[config.mk]
export PLATFORM = ihp-sg13g2
export DESIGN_NAME = dmem_ctrl
export DESIGN_NICKNAME = d
export VERILOG_FILES = /design/src/rtl/dmem_ctrl_pkg.sv /design/src/rtl/dmem_ctrl_wbuf.sv /design/src/rtl/dmem_ctrl.sv
export SDC_FILE = /design/constraint.sdc
export NUM_CORES = 1
export LEC_CHECK = 0
export BUFFER_PORTS_ARGS = -buffer_cell sg13g2_buf_2
export CORE_AREA = 30 30 169 186
export DETAILED_ROUTE_END_ITERATION = 8
export DIE_AREA = 0 0 199 216
export PLACE_DENSITY_LB_ADDON = 0.3
export SLEW_MARGIN = 25
export SYNTH_ARGS = -nofsm -noshare
export SYNTH_HDL_FRONTEND = slang
export SYNTH_HIERARCHICAL = 1
export SYNTH_SLANG_ARGS = --single-unit
[constraint.sdc]
create_clock -name clk -period 1.9 [get_ports clk]
set_clock_uncertainty 0.2 [all_clocks]
set_input_delay 0 -clock clk [delete_from_list [all_inputs] [get_ports clk]]
set_output_delay 0 -clock clk [all_outputs]
set_load 0.05 [all_outputs]
[src/rtl/dmem_ctrl_pkg.sv]
// dmem_ctrl_pkg: shared width defaults and FSM encodings for dmem_ctrl.
// ADDR_W_DEF matches the ALU's 7-bit word address. Defining DMEM_WBUF_EN adds the S_DRAIN encoding.
package dmem_ctrl_pkg;
  localparam int ADDR_W_DEF = 7;
  localparam int DATA_W_DEF = 32;
  localparam int CNT_W_DEF = 16;
  localparam logic [1:0] S_IDLE = 2'd0;
  localparam logic [1:0] S_REQ = 2'd1;
  localparam logic [1:0] S_DONE = 2'd2;
`ifdef DMEM_WBUF_EN
  localparam logic [1:0] S_DRAIN = 2'd3;
`endif
endpackage

[src/rtl/dmem_ctrl_wbuf.sv]
// dmem_wbuf: one-entry posted write buffer for dmem_ctrl (used only when DMEM_WBUF_EN is defined).
// Ports: push/push_addr/push_data load the entry; lookup/hit compare an address against a valid entry;
// ack retires the entry; valid/addr/data expose the entry so it can drain to memory.
module dmem_wbuf
  import dmem_ctrl_pkg::*;
#(
  parameter int ADDR_W = ADDR_W_DEF,
  parameter int DATA_W = DATA_W_DEF
) (
  input  logic              clk,
  input  logic              rst,
  input  logic              push,
  input  logic [ADDR_W-1:0] push_addr,
  input  logic [DATA_W-1:0] push_data,
  input  logic [ADDR_W-1:0] lookup,
  input  logic              ack,
  output logic              valid,
  output logic              hit,
  output logic [ADDR_W-1:0] addr,
  output logic [DATA_W-1:0] data
);
  always_ff @(posedge clk)
    if (rst) begin
      valid <= 1'b0;
      addr <= '0;
      data <= '0;
    end else if (push) begin
      valid <= 1'b1;
      addr <= push_addr;
      data <= push_data;
    end else if (ack) begin
      valid <= 1'b0;
    end
  assign hit = valid && lookup == addr;
endmodule

[src/rtl/dmem_ctrl.sv]
// dmem_ctrl: data-memory access controller between the ALU and an external req/ack memory.
// Ports: cpu_rd_i/cpu_wr_i/cpu_addr_i/cpu_wdata_i from the core, cpu_rdata_o load data and
// cpu_stall_o (holds PC, blocks RF write); mem_req_o/mem_we_o/mem_addr_o/mem_wdata_o and
// mem_ack_i/mem_rdata_i to memory; stall_cnt_o saturating stalled-cycle count.
// Define DMEM_WBUF_EN for a one-entry posted write buffer with load forwarding.
module dmem_ctrl
  import dmem_ctrl_pkg::*;
#(
  parameter int ADDR_W = ADDR_W_DEF,
  parameter int DATA_W = DATA_W_DEF,
  parameter int CNT_W = CNT_W_DEF
) (
  input  logic              clk,
  input  logic              rst,
  input  logic              cpu_rd_i,
  input  logic              cpu_wr_i,
  input  logic [ADDR_W-1:0] cpu_addr_i,
  input  logic [DATA_W-1:0] cpu_wdata_i,
  output logic [DATA_W-1:0] cpu_rdata_o,
  output logic              cpu_stall_o,
  output logic              mem_req_o,
  output logic              mem_we_o,
  output logic [ADDR_W-1:0] mem_addr_o,
  output logic [DATA_W-1:0] mem_wdata_o,
  input  logic              mem_ack_i,
  input  logic [DATA_W-1:0] mem_rdata_i,
  output logic [CNT_W-1:0]  stall_cnt_o
);
  logic [1:0] state, state_next;
  logic [ADDR_W-1:0] lat_addr;
  logic [DATA_W-1:0] lat_wdata;
  logic lat_we, access, cap;
  logic [DATA_W-1:0] cap_data;
  assign access = cpu_rd_i | cpu_wr_i;
`ifdef DMEM_WBUF_EN
  logic bvalid, hit, post, fwd;
  logic [ADDR_W-1:0] baddr;
  logic [DATA_W-1:0] bdata;
  // a store is posted only into an empty buffer; a pure load hitting the buffer is forwarded
  assign post = cpu_wr_i & ~bvalid;
  assign fwd = cpu_rd_i & ~cpu_wr_i & hit;
  dmem_wbuf #(.ADDR_W(ADDR_W), .DATA_W(DATA_W)) u_wbuf (
    .clk(clk),
    .rst(rst),
    .push(state == S_IDLE && post),
    .push_addr(cpu_addr_i),
    .push_data(cpu_wdata_i),
    .lookup(cpu_addr_i),
    .ack(mem_ack_i),
    .valid(bvalid),
    .hit(hit),
    .addr(baddr),
    .data(bdata)
  );
  assign cpu_stall_o = (state == S_IDLE && access && !post) || state == S_REQ || state == S_DRAIN;
  // DRAIN waits for the buffer to empty, then one idle memory cycle before our own REQ
  always_comb
    state_next = state == S_IDLE ? (!access || post ? S_IDLE : fwd ? S_DONE : bvalid ? S_DRAIN : S_REQ) :
                 state == S_REQ ? (mem_ack_i ? S_DONE : S_REQ) :
                 state == S_DRAIN ? (bvalid ? S_DRAIN : S_REQ) : S_IDLE;
  // the buffer owns the memory port while valid; the FSM only issues REQ once it is empty
  assign mem_req_o = bvalid || state == S_REQ;
  assign mem_we_o = bvalid || lat_we;
  assign mem_addr_o = bvalid ? baddr : lat_addr;
  assign mem_wdata_o = bvalid ? bdata : lat_wdata;
  assign cap = (state == S_REQ && mem_ack_i && !lat_we) || (state == S_IDLE && fwd);
  assign cap_data = state == S_REQ ? mem_rdata_i : bdata;
`else
  assign cpu_stall_o = (state == S_IDLE && access) || state == S_REQ;
  always_comb
    state_next = state == S_IDLE ? (access ? S_REQ : S_IDLE) :
                 state == S_REQ ? (mem_ack_i ? S_DONE : S_REQ) : S_IDLE;
  assign mem_req_o = state == S_REQ;
  assign mem_we_o = lat_we;
  assign mem_addr_o = lat_addr;
  assign mem_wdata_o = lat_wdata;
  assign cap = state == S_REQ && mem_ack_i && !lat_we;
  assign cap_data = mem_rdata_i;
`endif
  always_ff @(posedge clk)
    if (rst) begin
      state <= S_IDLE;
      lat_addr <= '0;
      lat_wdata <= '0;
      lat_we <= 1'b0;
      cpu_rdata_o <= '0;
      stall_cnt_o <= '0;
    end else begin
      state <= state_next;
      if (state == S_IDLE && access) begin
        lat_addr <= cpu_addr_i;
        lat_wdata <= cpu_wdata_i;
        lat_we <= cpu_wr_i;
      end
      if (cap) cpu_rdata_o <= cap_data;
      if (cpu_stall_o && stall_cnt_o != '1) stall_cnt_o <= stall_cnt_o + CNT_W'(1);
    end
endmodule
==> out/metrics.yaml, run 1 <==
drt_iter0_drc: 183
antennaDiodeCount: 0
final_common_cell: "buf_2"
drv_slew: 0
fanout_violations: 1
cp-start-kind: "register"
cts_inserted_buffers: 17
dr_total_vias: 4114
hold_viol: 0
gr-total-overflow: 0
intPower_mw: 4.22
synth_ff_type: "dfrbpq_1"
fin_setup_tns_ns: 0
ant_nets: 0
cp_data_arrival_time_ns: 1.76
synth_area_mm2: 0.00731
yosys.area.top_type: "dfrbpq_1"
clock_latency_ns: 0.29
final_cell_mix: "buf_2 (167), nand2_1 (148), dlygate4sd3_1 (91)"
tap_cells: 0
yosys_warnings: 3
crit_fanout: 8
dieArea_mm2: 0.0430
grt_pass1_vias: 4329
ys_ff_latch: 90
max-clock-path-buffers: 2
synth.area.top_cells: "dfrbpq_1 (60%), nand2_1 (15%), a21oi_1 (11%)"
grt_pass1_wl_mm: 31.1
grt_max_degree: 17
tightest_slew_ns: 0.402
rsz0062_at_grt: "no"
htree_levels: 4
die_h_um: 216
ctsResizeCount: 0
slew_headroom_pct: 84.0
period_minus_slack_ns: 1.78
switchingPower_mw: 1.02
finalNetCount: 890
worstPathRequired_ns: 1.88
vias_per_cell: 5.03
swShare_pct: 19.5
power_leakage_nw: 695
wire_per_inst_um: 25.4
violations: "max-fanout violations"
drt-total-wl_mm: 20.8
postCtsSetupRepairBufs: 0
synth_cell_type_count: 28
status: "finished with violations"
cts.sinks: 90
min_path_type: "input pin to register"
seq_power_share_pct: 52.1
rows: 41
crit_type: "register to register"
clkPwrFrac_pct: 35.7
setup_viol: 0
synth_cells: 436
gp_congestion: 0.561
power.density_mw_per_mm2: 444
hpwl_mm: 15.9
start_util_pct: 34.0
cts_tree: "done"
ctsRootBufferMaster: "buf_8"
grt_antenna_before_repair: 0
clock.fmax_mhz: 560
yosysSeqAreaShare_pct: 60.3
fillers: 1183
placed_area_mm2: 0.00953
grt_use_total_pct: 6.48
firstDrtPassIters: 4
maxCapViolations: 0
design_area_mm2: 0.0118
syn_avg_cell_area_um2: 16.8
io_pins: 166
total_power_mw: 5.24
finalCritPeriodShare_pct: 93.9
die_w_um: 199
fp.coreArea_mm2: 0.0215
worst_setup_path_end_kind: "register"
drive_above_1_share_pct: 22.7
worst_ir_drop_vdd_uv: 9980
synth_top_cell_area_share_pct: 60.3
io_buffers: 165
drc: 0
clk_pin_slew_worst_paths_ns: 0.03
area_growth_pct: 61.3
comb_power_share_pct: 12.2
==> path summary, 6_finish.rpt <==
kind | start | endpoint | slack [ns] | cells after the start
min reg2reg | mem_wdata_o[8] | mem_wdata_o[8] | 0.10 | 2
max reg2reg | stall_cnt_o[12] | stall_cnt_o[2] | 0.12 | 5
min | mem_rdata_i[27] | cpu_rdata_o[27] | 0.05 | 4
max | stall_cnt_o[12] | stall_cnt_o[2] | 0.12 | 5
==> metal layers <==
metal	wire length [um]	global-route usage, %	vias up
Metal1	-	-	2197
Metal2	11400	16.5	1852
Metal3	8870	9.81	65
Metal4	494	0.261	0
Metal5	0	0	-
==> logic make-up after synthesis <==
family	share of synthesized area (%)
other cells	0.0993
simple gates	23.2
buf+inv	4.12
flops	60.3
compound gates	11.8
mux	0.496
==> sequential cells by signal (all words and copies together) (netlist names) <==
| name | flops |
|---|---|
| mem_addr_o | 7 |
| cpu_rdata_o | 32 |
| stall_cnt_o | 16 |
| mem_wdata_o | 32 |
| state | 2 |
| mem_we_o | 1 |
==> synthesized netlist by cell type, types with 5 or more instances <==
cell / n
nor2b_1: 7
o21ai_1: 5
nor2_1: 12
inv_1: 8
a21oi_1: 85
buf_1: 23
dfrbpq_1: 90
nor3_1: 9
nand2_1: 148
nand3_1: 7
buf_2: 5
nand4_1: 6
==> power by group through the flow <==
stage / registers [mW] / clock network, mW / logic [mW]
after global routing: 2.73 / 1.97 / 0.692
after floorplan: 2.90 / 0 / 0.163
after detailed placement: 2.75 / 0 / 0.523
after global placement: 2.75 / 0 / 0.518
final: 2.73 / 1.87 / 0.641
after CTS: 2.73 / 1.90 / 0.639
==> metrics by stage <==
stage / util (%) / hold WS [ns] / worst slack [ns] / cells
detailed placement: 44.3 / -0.0250 / 0.429 / 704
finish: 54.9 / 0.0464 / 0.115 / 818
CTS: 54.9 / 0.0318 / 0.109 / 818
floorplan: - / -0.0942 / 0.434 / 525
global placement: 44.3 / -0.0285 / 0.473 / 704
global route: 54.9 / 0.0142 / 0.0101 / 818
==> worst max-delay path, cell delays in order (launching register included) <==
cell and delay, ns:
dfrbpq_1 0.23, nand3_1 0.23, nor4_2 0.37, a21oi_1 0.15, nor3_1 0.10, dlygate4sd3_1 0.38
==> layout make-up <==
class,instances,area [um^2],share of cell area [%]
Sequential cell,90,4410,37.4
Timing Repair Buffer,300,3310,28.0
Multi-Input combinational cell,306,2590,22.0
Clock buffer,17,749,6.35
Tie cell,90,653,5.54
Inverter,9,50.8,0.431
Clock inverter,6,32.7,0.277
==> what timing repair did <==
action,4_1_cts,5_1_grt
endpoints found under the hold margin,86,0
endpoints found under the setup margin,0,1
hold buffers,91,0
Power figures use the tool's default switching activity.
==> inputs of run 2 (changes only) <==
--- a/config.mk
+++ b/config.mk
@@ -6,12 +6,11 @@
 export NUM_CORES = 1
 export LEC_CHECK = 0
 export BUFFER_PORTS_ARGS = -buffer_cell sg13g2_buf_2
-export CORE_AREA = 30 30 169 186
+export CORE_AREA = 30 30 168 185
 export DETAILED_ROUTE_END_ITERATION = 8
-export DIE_AREA = 0 0 199 216
+export DIE_AREA = 0 0 198 215
 export PLACE_DENSITY_LB_ADDON = 0.3
 export SLEW_MARGIN = 25
 export SYNTH_ARGS = -nofsm -noshare
 export SYNTH_HDL_FRONTEND = slang
-export SYNTH_HIERARCHICAL = 1
 export SYNTH_SLANG_ARGS = --single-unit
==> out/metrics.yaml, run 2 <==
slew_headroom_pct: 86.2
io_buffers: 165
cp_data_arrival_time_ns: 1.71
dr_wl_metal3_mm: 9.06
yosysSeqAreaShare_pct: 61.2
finish.utilization_pct: 56.3
synth_top_cell_area_share_pct: 61.2
syn_avg_cell_area_um2: 17.1
fanout_violations: 1
clock.fmax_mhz: 576
fin_setup_tns_ns: 0
rsz0062_at_grt: "no"
cp-start-kind: "register"
area_growth_pct: 62.8
synthSimpleGateAreaFrac_pct: 22.5
worst_setup_path_end_kind: "register"
dieArea_mm2: 0.0426
violations: "max-fanout violations"
top_layer_used: "Metal4"
drive_above_1_share_pct: 23.6
grt_pass1_wl_mm: 31.1
tightest_slew_ns: 0.347
die_w_um: 198
clock_latency_ns: 0.29
drv_slew: 0
synth_commonest_cells: "nand2_1 (147), dfrbpq_1 (90), a21oi_1 (80), buf_1 (26), nor2_1 (14)"
power.density_mw_per_mm2: 446
cts_tree: "done"
crit_chain: "nand3b_1, nor2_2, buf_1, nand2_1, a21oi_1, dlygate4sd3_1"
metal2Wirelength_mm: 11.7
synth_area_mm2: 0.00720
synth.area.top_cells: "dfrbpq_1 (61%), nand2_1 (15%), a21oi_1 (10%)"
synth_comb_area_leader: "simple AND/OR/NAND/NOR gates"
ant_nets: 0
drt-total-wl_mm: 21.0
tap_cells: 0
period_minus_slack_ns: 1.74
synth_xor_area_share_pct: 0
die_h_um: 215
synth.most_common_cell: "nand2_1"
start_util_pct: 34.6
gr-total-overflow: 0
fp.coreArea_mm2: 0.0208
htree_levels: 4
grt_antenna_before_repair: 0
crit_slowest_cell: "dlygate4sd3_1"
finalCritPeriodShare_pct: 91.4
synth_cell_type_count: 26
setup_viol: 0
io_pins: 166
grt_pass1_vias: 4252
cts_inserted_buffers: 17
drc: 0
grt_max_degree: 17
yosys_warnings: 1
ctsRootBufferMaster: "buf_8"
power_leakage_nw: 662
antennaDiodeCount: 0
maxCapViolations: 0
hpwl_mm: 16.1
slowest_delay_ns: 0.40
final_common_cell: "buf_2"
cts.sinks: 90
cp.buffers_inverters: 2
vias_per_cell: 4.94
min_path_type: "input pin to register"
yosys.area.top_type: "dfrbpq_1"
gp_congestion: 0.596
synth_ff_type: "dfrbpq_1"
wire_per_inst_um: 26.1
placedCellCount: 689
max-clock-path-buffers: 2
drt_iter0_drc: 165
grt_use_total_pct: 6.64
dr_total_vias: 3974
hold_viol: 0
crit_fanout: 8
clk_pin_slew_worst_paths_ns: 0.03
status: "finished with violations"
crit_type: "register to register"
final_cell_mix: "buf_2 (168), nand2_1 (147), dlygate4sd3_1 (92)"
synth_compound_area_share_pct: 11.1
synth_cells: 422
cp_top_family: "buffers and inverters"
worst_ir_drop_vdd_uv: 6940
worstPathRequired_ns: 1.87
finalNetCount: 876
fillers: 1111
synthMuxAreaShare_pct: 1.51
ys_ff_latch: 90
metal4WireLength_um: 176
firstDrtPassIters: 4
rows: 40
postCtsSetupRepairBufs: 0
fin_cells: 804
[run 2: layout make-up]
class	instances	area (um^2)	area share, %
Multi-Input combinational cell	294	2530	21.6
Inverter	9	49.0	0.418
Sequential cell	90	4410	37.6
Clock buffer	17	749	6.39
Clock inverter	6	32.7	0.278
Timing Repair Buffer	298	3300	28.2
Tie cell	90	653	5.57
[run 2: cells by family (layout without fill, tap and decap cells)]
kind of cell,count (synthesis),in the layout
AO/OA/AOI/OAI,86,86
multiplexers,6,6
flip-flops,90,90
other,1,90
buffers and inverters,37,330
AND/OR/NAND/NOR,202,202
[run 2: worst register-to-register path: cells and delay by family, from the launching register on]
family / cells / stage delay, ns
AOI/OAI and AO/OA: 1 / 0.09
buffers and inverters: 2 / 0.61
DFF: 1 / 0.24
and+or+nand+nor: 3 / 0.49
[run 2: stage by stage]
stage	power [mW]	area [um^2]	worst slack (ns)	hold WS, ns
floorplan	3.07	7850	0.367	-0.0942
global placement	3.27	9440	0.455	-0.0291
detailed placement	3.28	9440	0.389	-0.0246
CTS	5.27	11700	0.0741	0.0323
global route	5.40	11700	0.0283	0.0406
finish	5.24	11700	0.163	0.0513
[run 2: path summary, 6_finish.rpt]
path         cells past startpoint            from  slack [ns]               to
min                              3             rst        0.05  stall_cnt_o[12]
min reg2reg                      2  mem_wdata_o[8]        0.10   mem_wdata_o[8]
max                              6        state[1]        0.16  cpu_rdata_o[22]
max reg2reg                      6        state[1]        0.16  cpu_rdata_o[22]
[run 2: power by group]
group          switching [mW]  internal (mW)
registers              0.0375           2.69
logic                   0.384          0.265
clock network           0.589           1.27
[run 2: routing by layer]
layer   vias up  track usage (%)
Metal1     2138                -
Metal3       37             10.4
Metal5        -                0
Metal4        0                0
Metal2     1799             16.9
[run 2: timing repair]
action                                  4_1_cts  5_1_grt
hold endpoints to repair                     88        0
endpoints found under the setup margin        0       11
hold buffers                                 92        0
resized for setup                             0        2
==> inputs of run 3 (changes only) <==
--- a/config.mk
+++ b/config.mk
@@ -6,9 +6,9 @@
 export NUM_CORES = 1
 export LEC_CHECK = 0
 export BUFFER_PORTS_ARGS = -buffer_cell sg13g2_buf_2
-export CORE_AREA = 30 30 168 185
+export CORE_AREA = 30 30 149 210
 export DETAILED_ROUTE_END_ITERATION = 8
-export DIE_AREA = 0 0 198 215
+export DIE_AREA = 0 0 179 240
 export PLACE_DENSITY_LB_ADDON = 0.3
 export SLEW_MARGIN = 25
 export SYNTH_ARGS = -nofsm -noshare
==> out/metrics.yaml, run 3 (same netlist as run 2, synthesis figures left out) <==
dieArea_mm2: 0.0430
final_cell_mix: "buf_2 (170), nand2_1 (147), dlygate4sd3_1 (94)"
gp_congestion: 0.557
power_leakage_nw: 674
vias_per_cell: 5.04
crit_slowest_cell: "dlygate4sd3_1"
area_growth_pct: 63.5
setup_viol: 0
worstPathRequired_ns: 1.88
crit_fanout: 8
firstDrtPassIters: 4
cts_tree: "done"
ctsRootBufferMaster: "buf_8"
clock.fmax_mhz: 580
drc: 0
cts.sinks: 90
antennaDiodeCount: 0
status: "finished with violations"
tightest_slew_ns: 0.355
io_buffers: 165
drt-total-wl_mm: 21.6
max-clock-path-buffers: 2
fp.coreArea_mm2: 0.0211
worst_setup_path_end_kind: "register"
tap_cells: 0
die_w_um: 179
gr-total-overflow: 0
crit_type: "register to register"
clk_pin_slew_worst_paths_ns: 0.03
grt_max_degree: 17
setup_ws_ns: 0.175
start_util_pct: 34.2
placed_area_mm2: 0.00944
worst_ir_drop_vdd_uv: 7440
clkPwrFrac_pct: 35.6
switchingPower_mw: 1.02
fin_setup_tns_ns: 0
fin_cells: 807
comb_power_share_pct: 12.3
finish.utilization_pct: 55.9
swShare_pct: 19.5
dp_slack_ns: 0.339
die_h_um: 240
dr_wl_metal3_mm: 9.23
design_area_mm2: 0.0118
ant_nets: 0
power.density_mw_per_mm2: 445
seq_power_share_pct: 52.1
wire_per_inst_um: 26.8
cp.buffers_inverters: 3
metal2Wirelength_mm: 12.1
grt_pass1_wl_mm: 31.7
drv_slew: 0
min_path_type: "input pin to register"
timing.hold.ws_ns: 0.0249
io_pins: 166
dr_total_vias: 4071
cts_inserted_buffers: 17
intPower_mw: 4.22
period_minus_slack_ns: 1.73
slowest_delay_ns: 0.39
hpwl_mm: 16.0
drt_iter0_drc: 160
rsz0062_at_grt: "no"
cp_data_arrival_time_ns: 1.70
htree_levels: 4
finalCritPeriodShare_pct: 90.8
grt_antenna_before_repair: 0
total_power_mw: 5.24
grt_pass1_vias: 4218
slew_headroom_pct: 85.8
drive_above_1_share_pct: 23.8
maxCapViolations: 0
finalNetCount: 879
crit_chain: "nand3b_1, or2_1, buf_1, buf_2, nand2_1, a21oi_1, dlygate4sd3_1"
hold_viol: 0
cp_top_family: "buffers and inverters"
violations: "max-fanout violations"
rows: 47
placedCellCount: 689
final_common_cell: "buf_2"
grt_use_total_pct: 6.76
fanout_violations: 1
metal4WireLength_um: 312
clock_latency_ns: 0.30
cp-start-kind: "register"
[run 3: cell count changes in the layout (fill, tap and decap cells not counted), sizes merged]
cell and delta:
buf +1, dlygate4sd3 +2
[run 3: final timing paths]
| check | endpoint | from | depth (start not counted) | slack [ns] |
|---|---|---|---|---|
| hold / removal | stall_cnt_o[3] | cpu_rd_i | 5 | 0.02 |
| hold reg to reg | cpu_rdata_o[18] | cpu_rdata_o[18] | 2 | 0.10 |
| setup reg to reg | cpu_rdata_o[4] | state[1] | 7 | 0.17 |
| setup / recovery | cpu_rdata_o[4] | state[1] | 7 | 0.17 |
[run 3: per-layer routing]
metal	vias up	GRT usage [%]	share of wire [%]
Metal5	-	0	0
Metal4	0	0	1.4
Metal3	61	10.2	43
Metal2	1866	17.5	56
Metal1	2144	-	-
[run 3: repair_timing]
action / in CTS / in global routing
hold endpoints to repair: 78 / 0
setup endpoints to repair: 0 / 11
hold buffers: 94 / 0
setup buffers: 0 / 1
gates resized for setup: 0 / 2
[run 3: power groups by stage]
stage / Sequential (mW) / Combinational (mW) / Clock (mW)
after floorplan: 2.90 / 0.163 / 0
after global placement: 2.75 / 0.517 / 0
after global routing: 2.74 / 0.697 / 1.98
after detailed placement: 2.75 / 0.524 / 0
final: 2.73 / 0.647 / 1.87
after CTS: 2.73 / 0.640 / 1.91
[run 3: worst reg2reg max path, stage delays in order (launching register included)]
cell and delay [ns]:
dfrbpq_1 0.23, nand3b_1 0.19, or2_1 0.19, buf_1 0.15
buf_2 0.14, nand2_1 0.06, a21oi_1 0.06, dlygate4sd3_1 0.39
[run 3: cell type report]
type / instances / area [um^2]
flip-flops and latches: 90 / 4410
inverters: 9 / 49.0
clock inverters: 6 / 32.7
multi-input cells: 294 / 2530
tie cells: 90 / 653
repair buffers: 301 / 3350
clock buffers: 17 / 749
fillers: 1125 / 9290
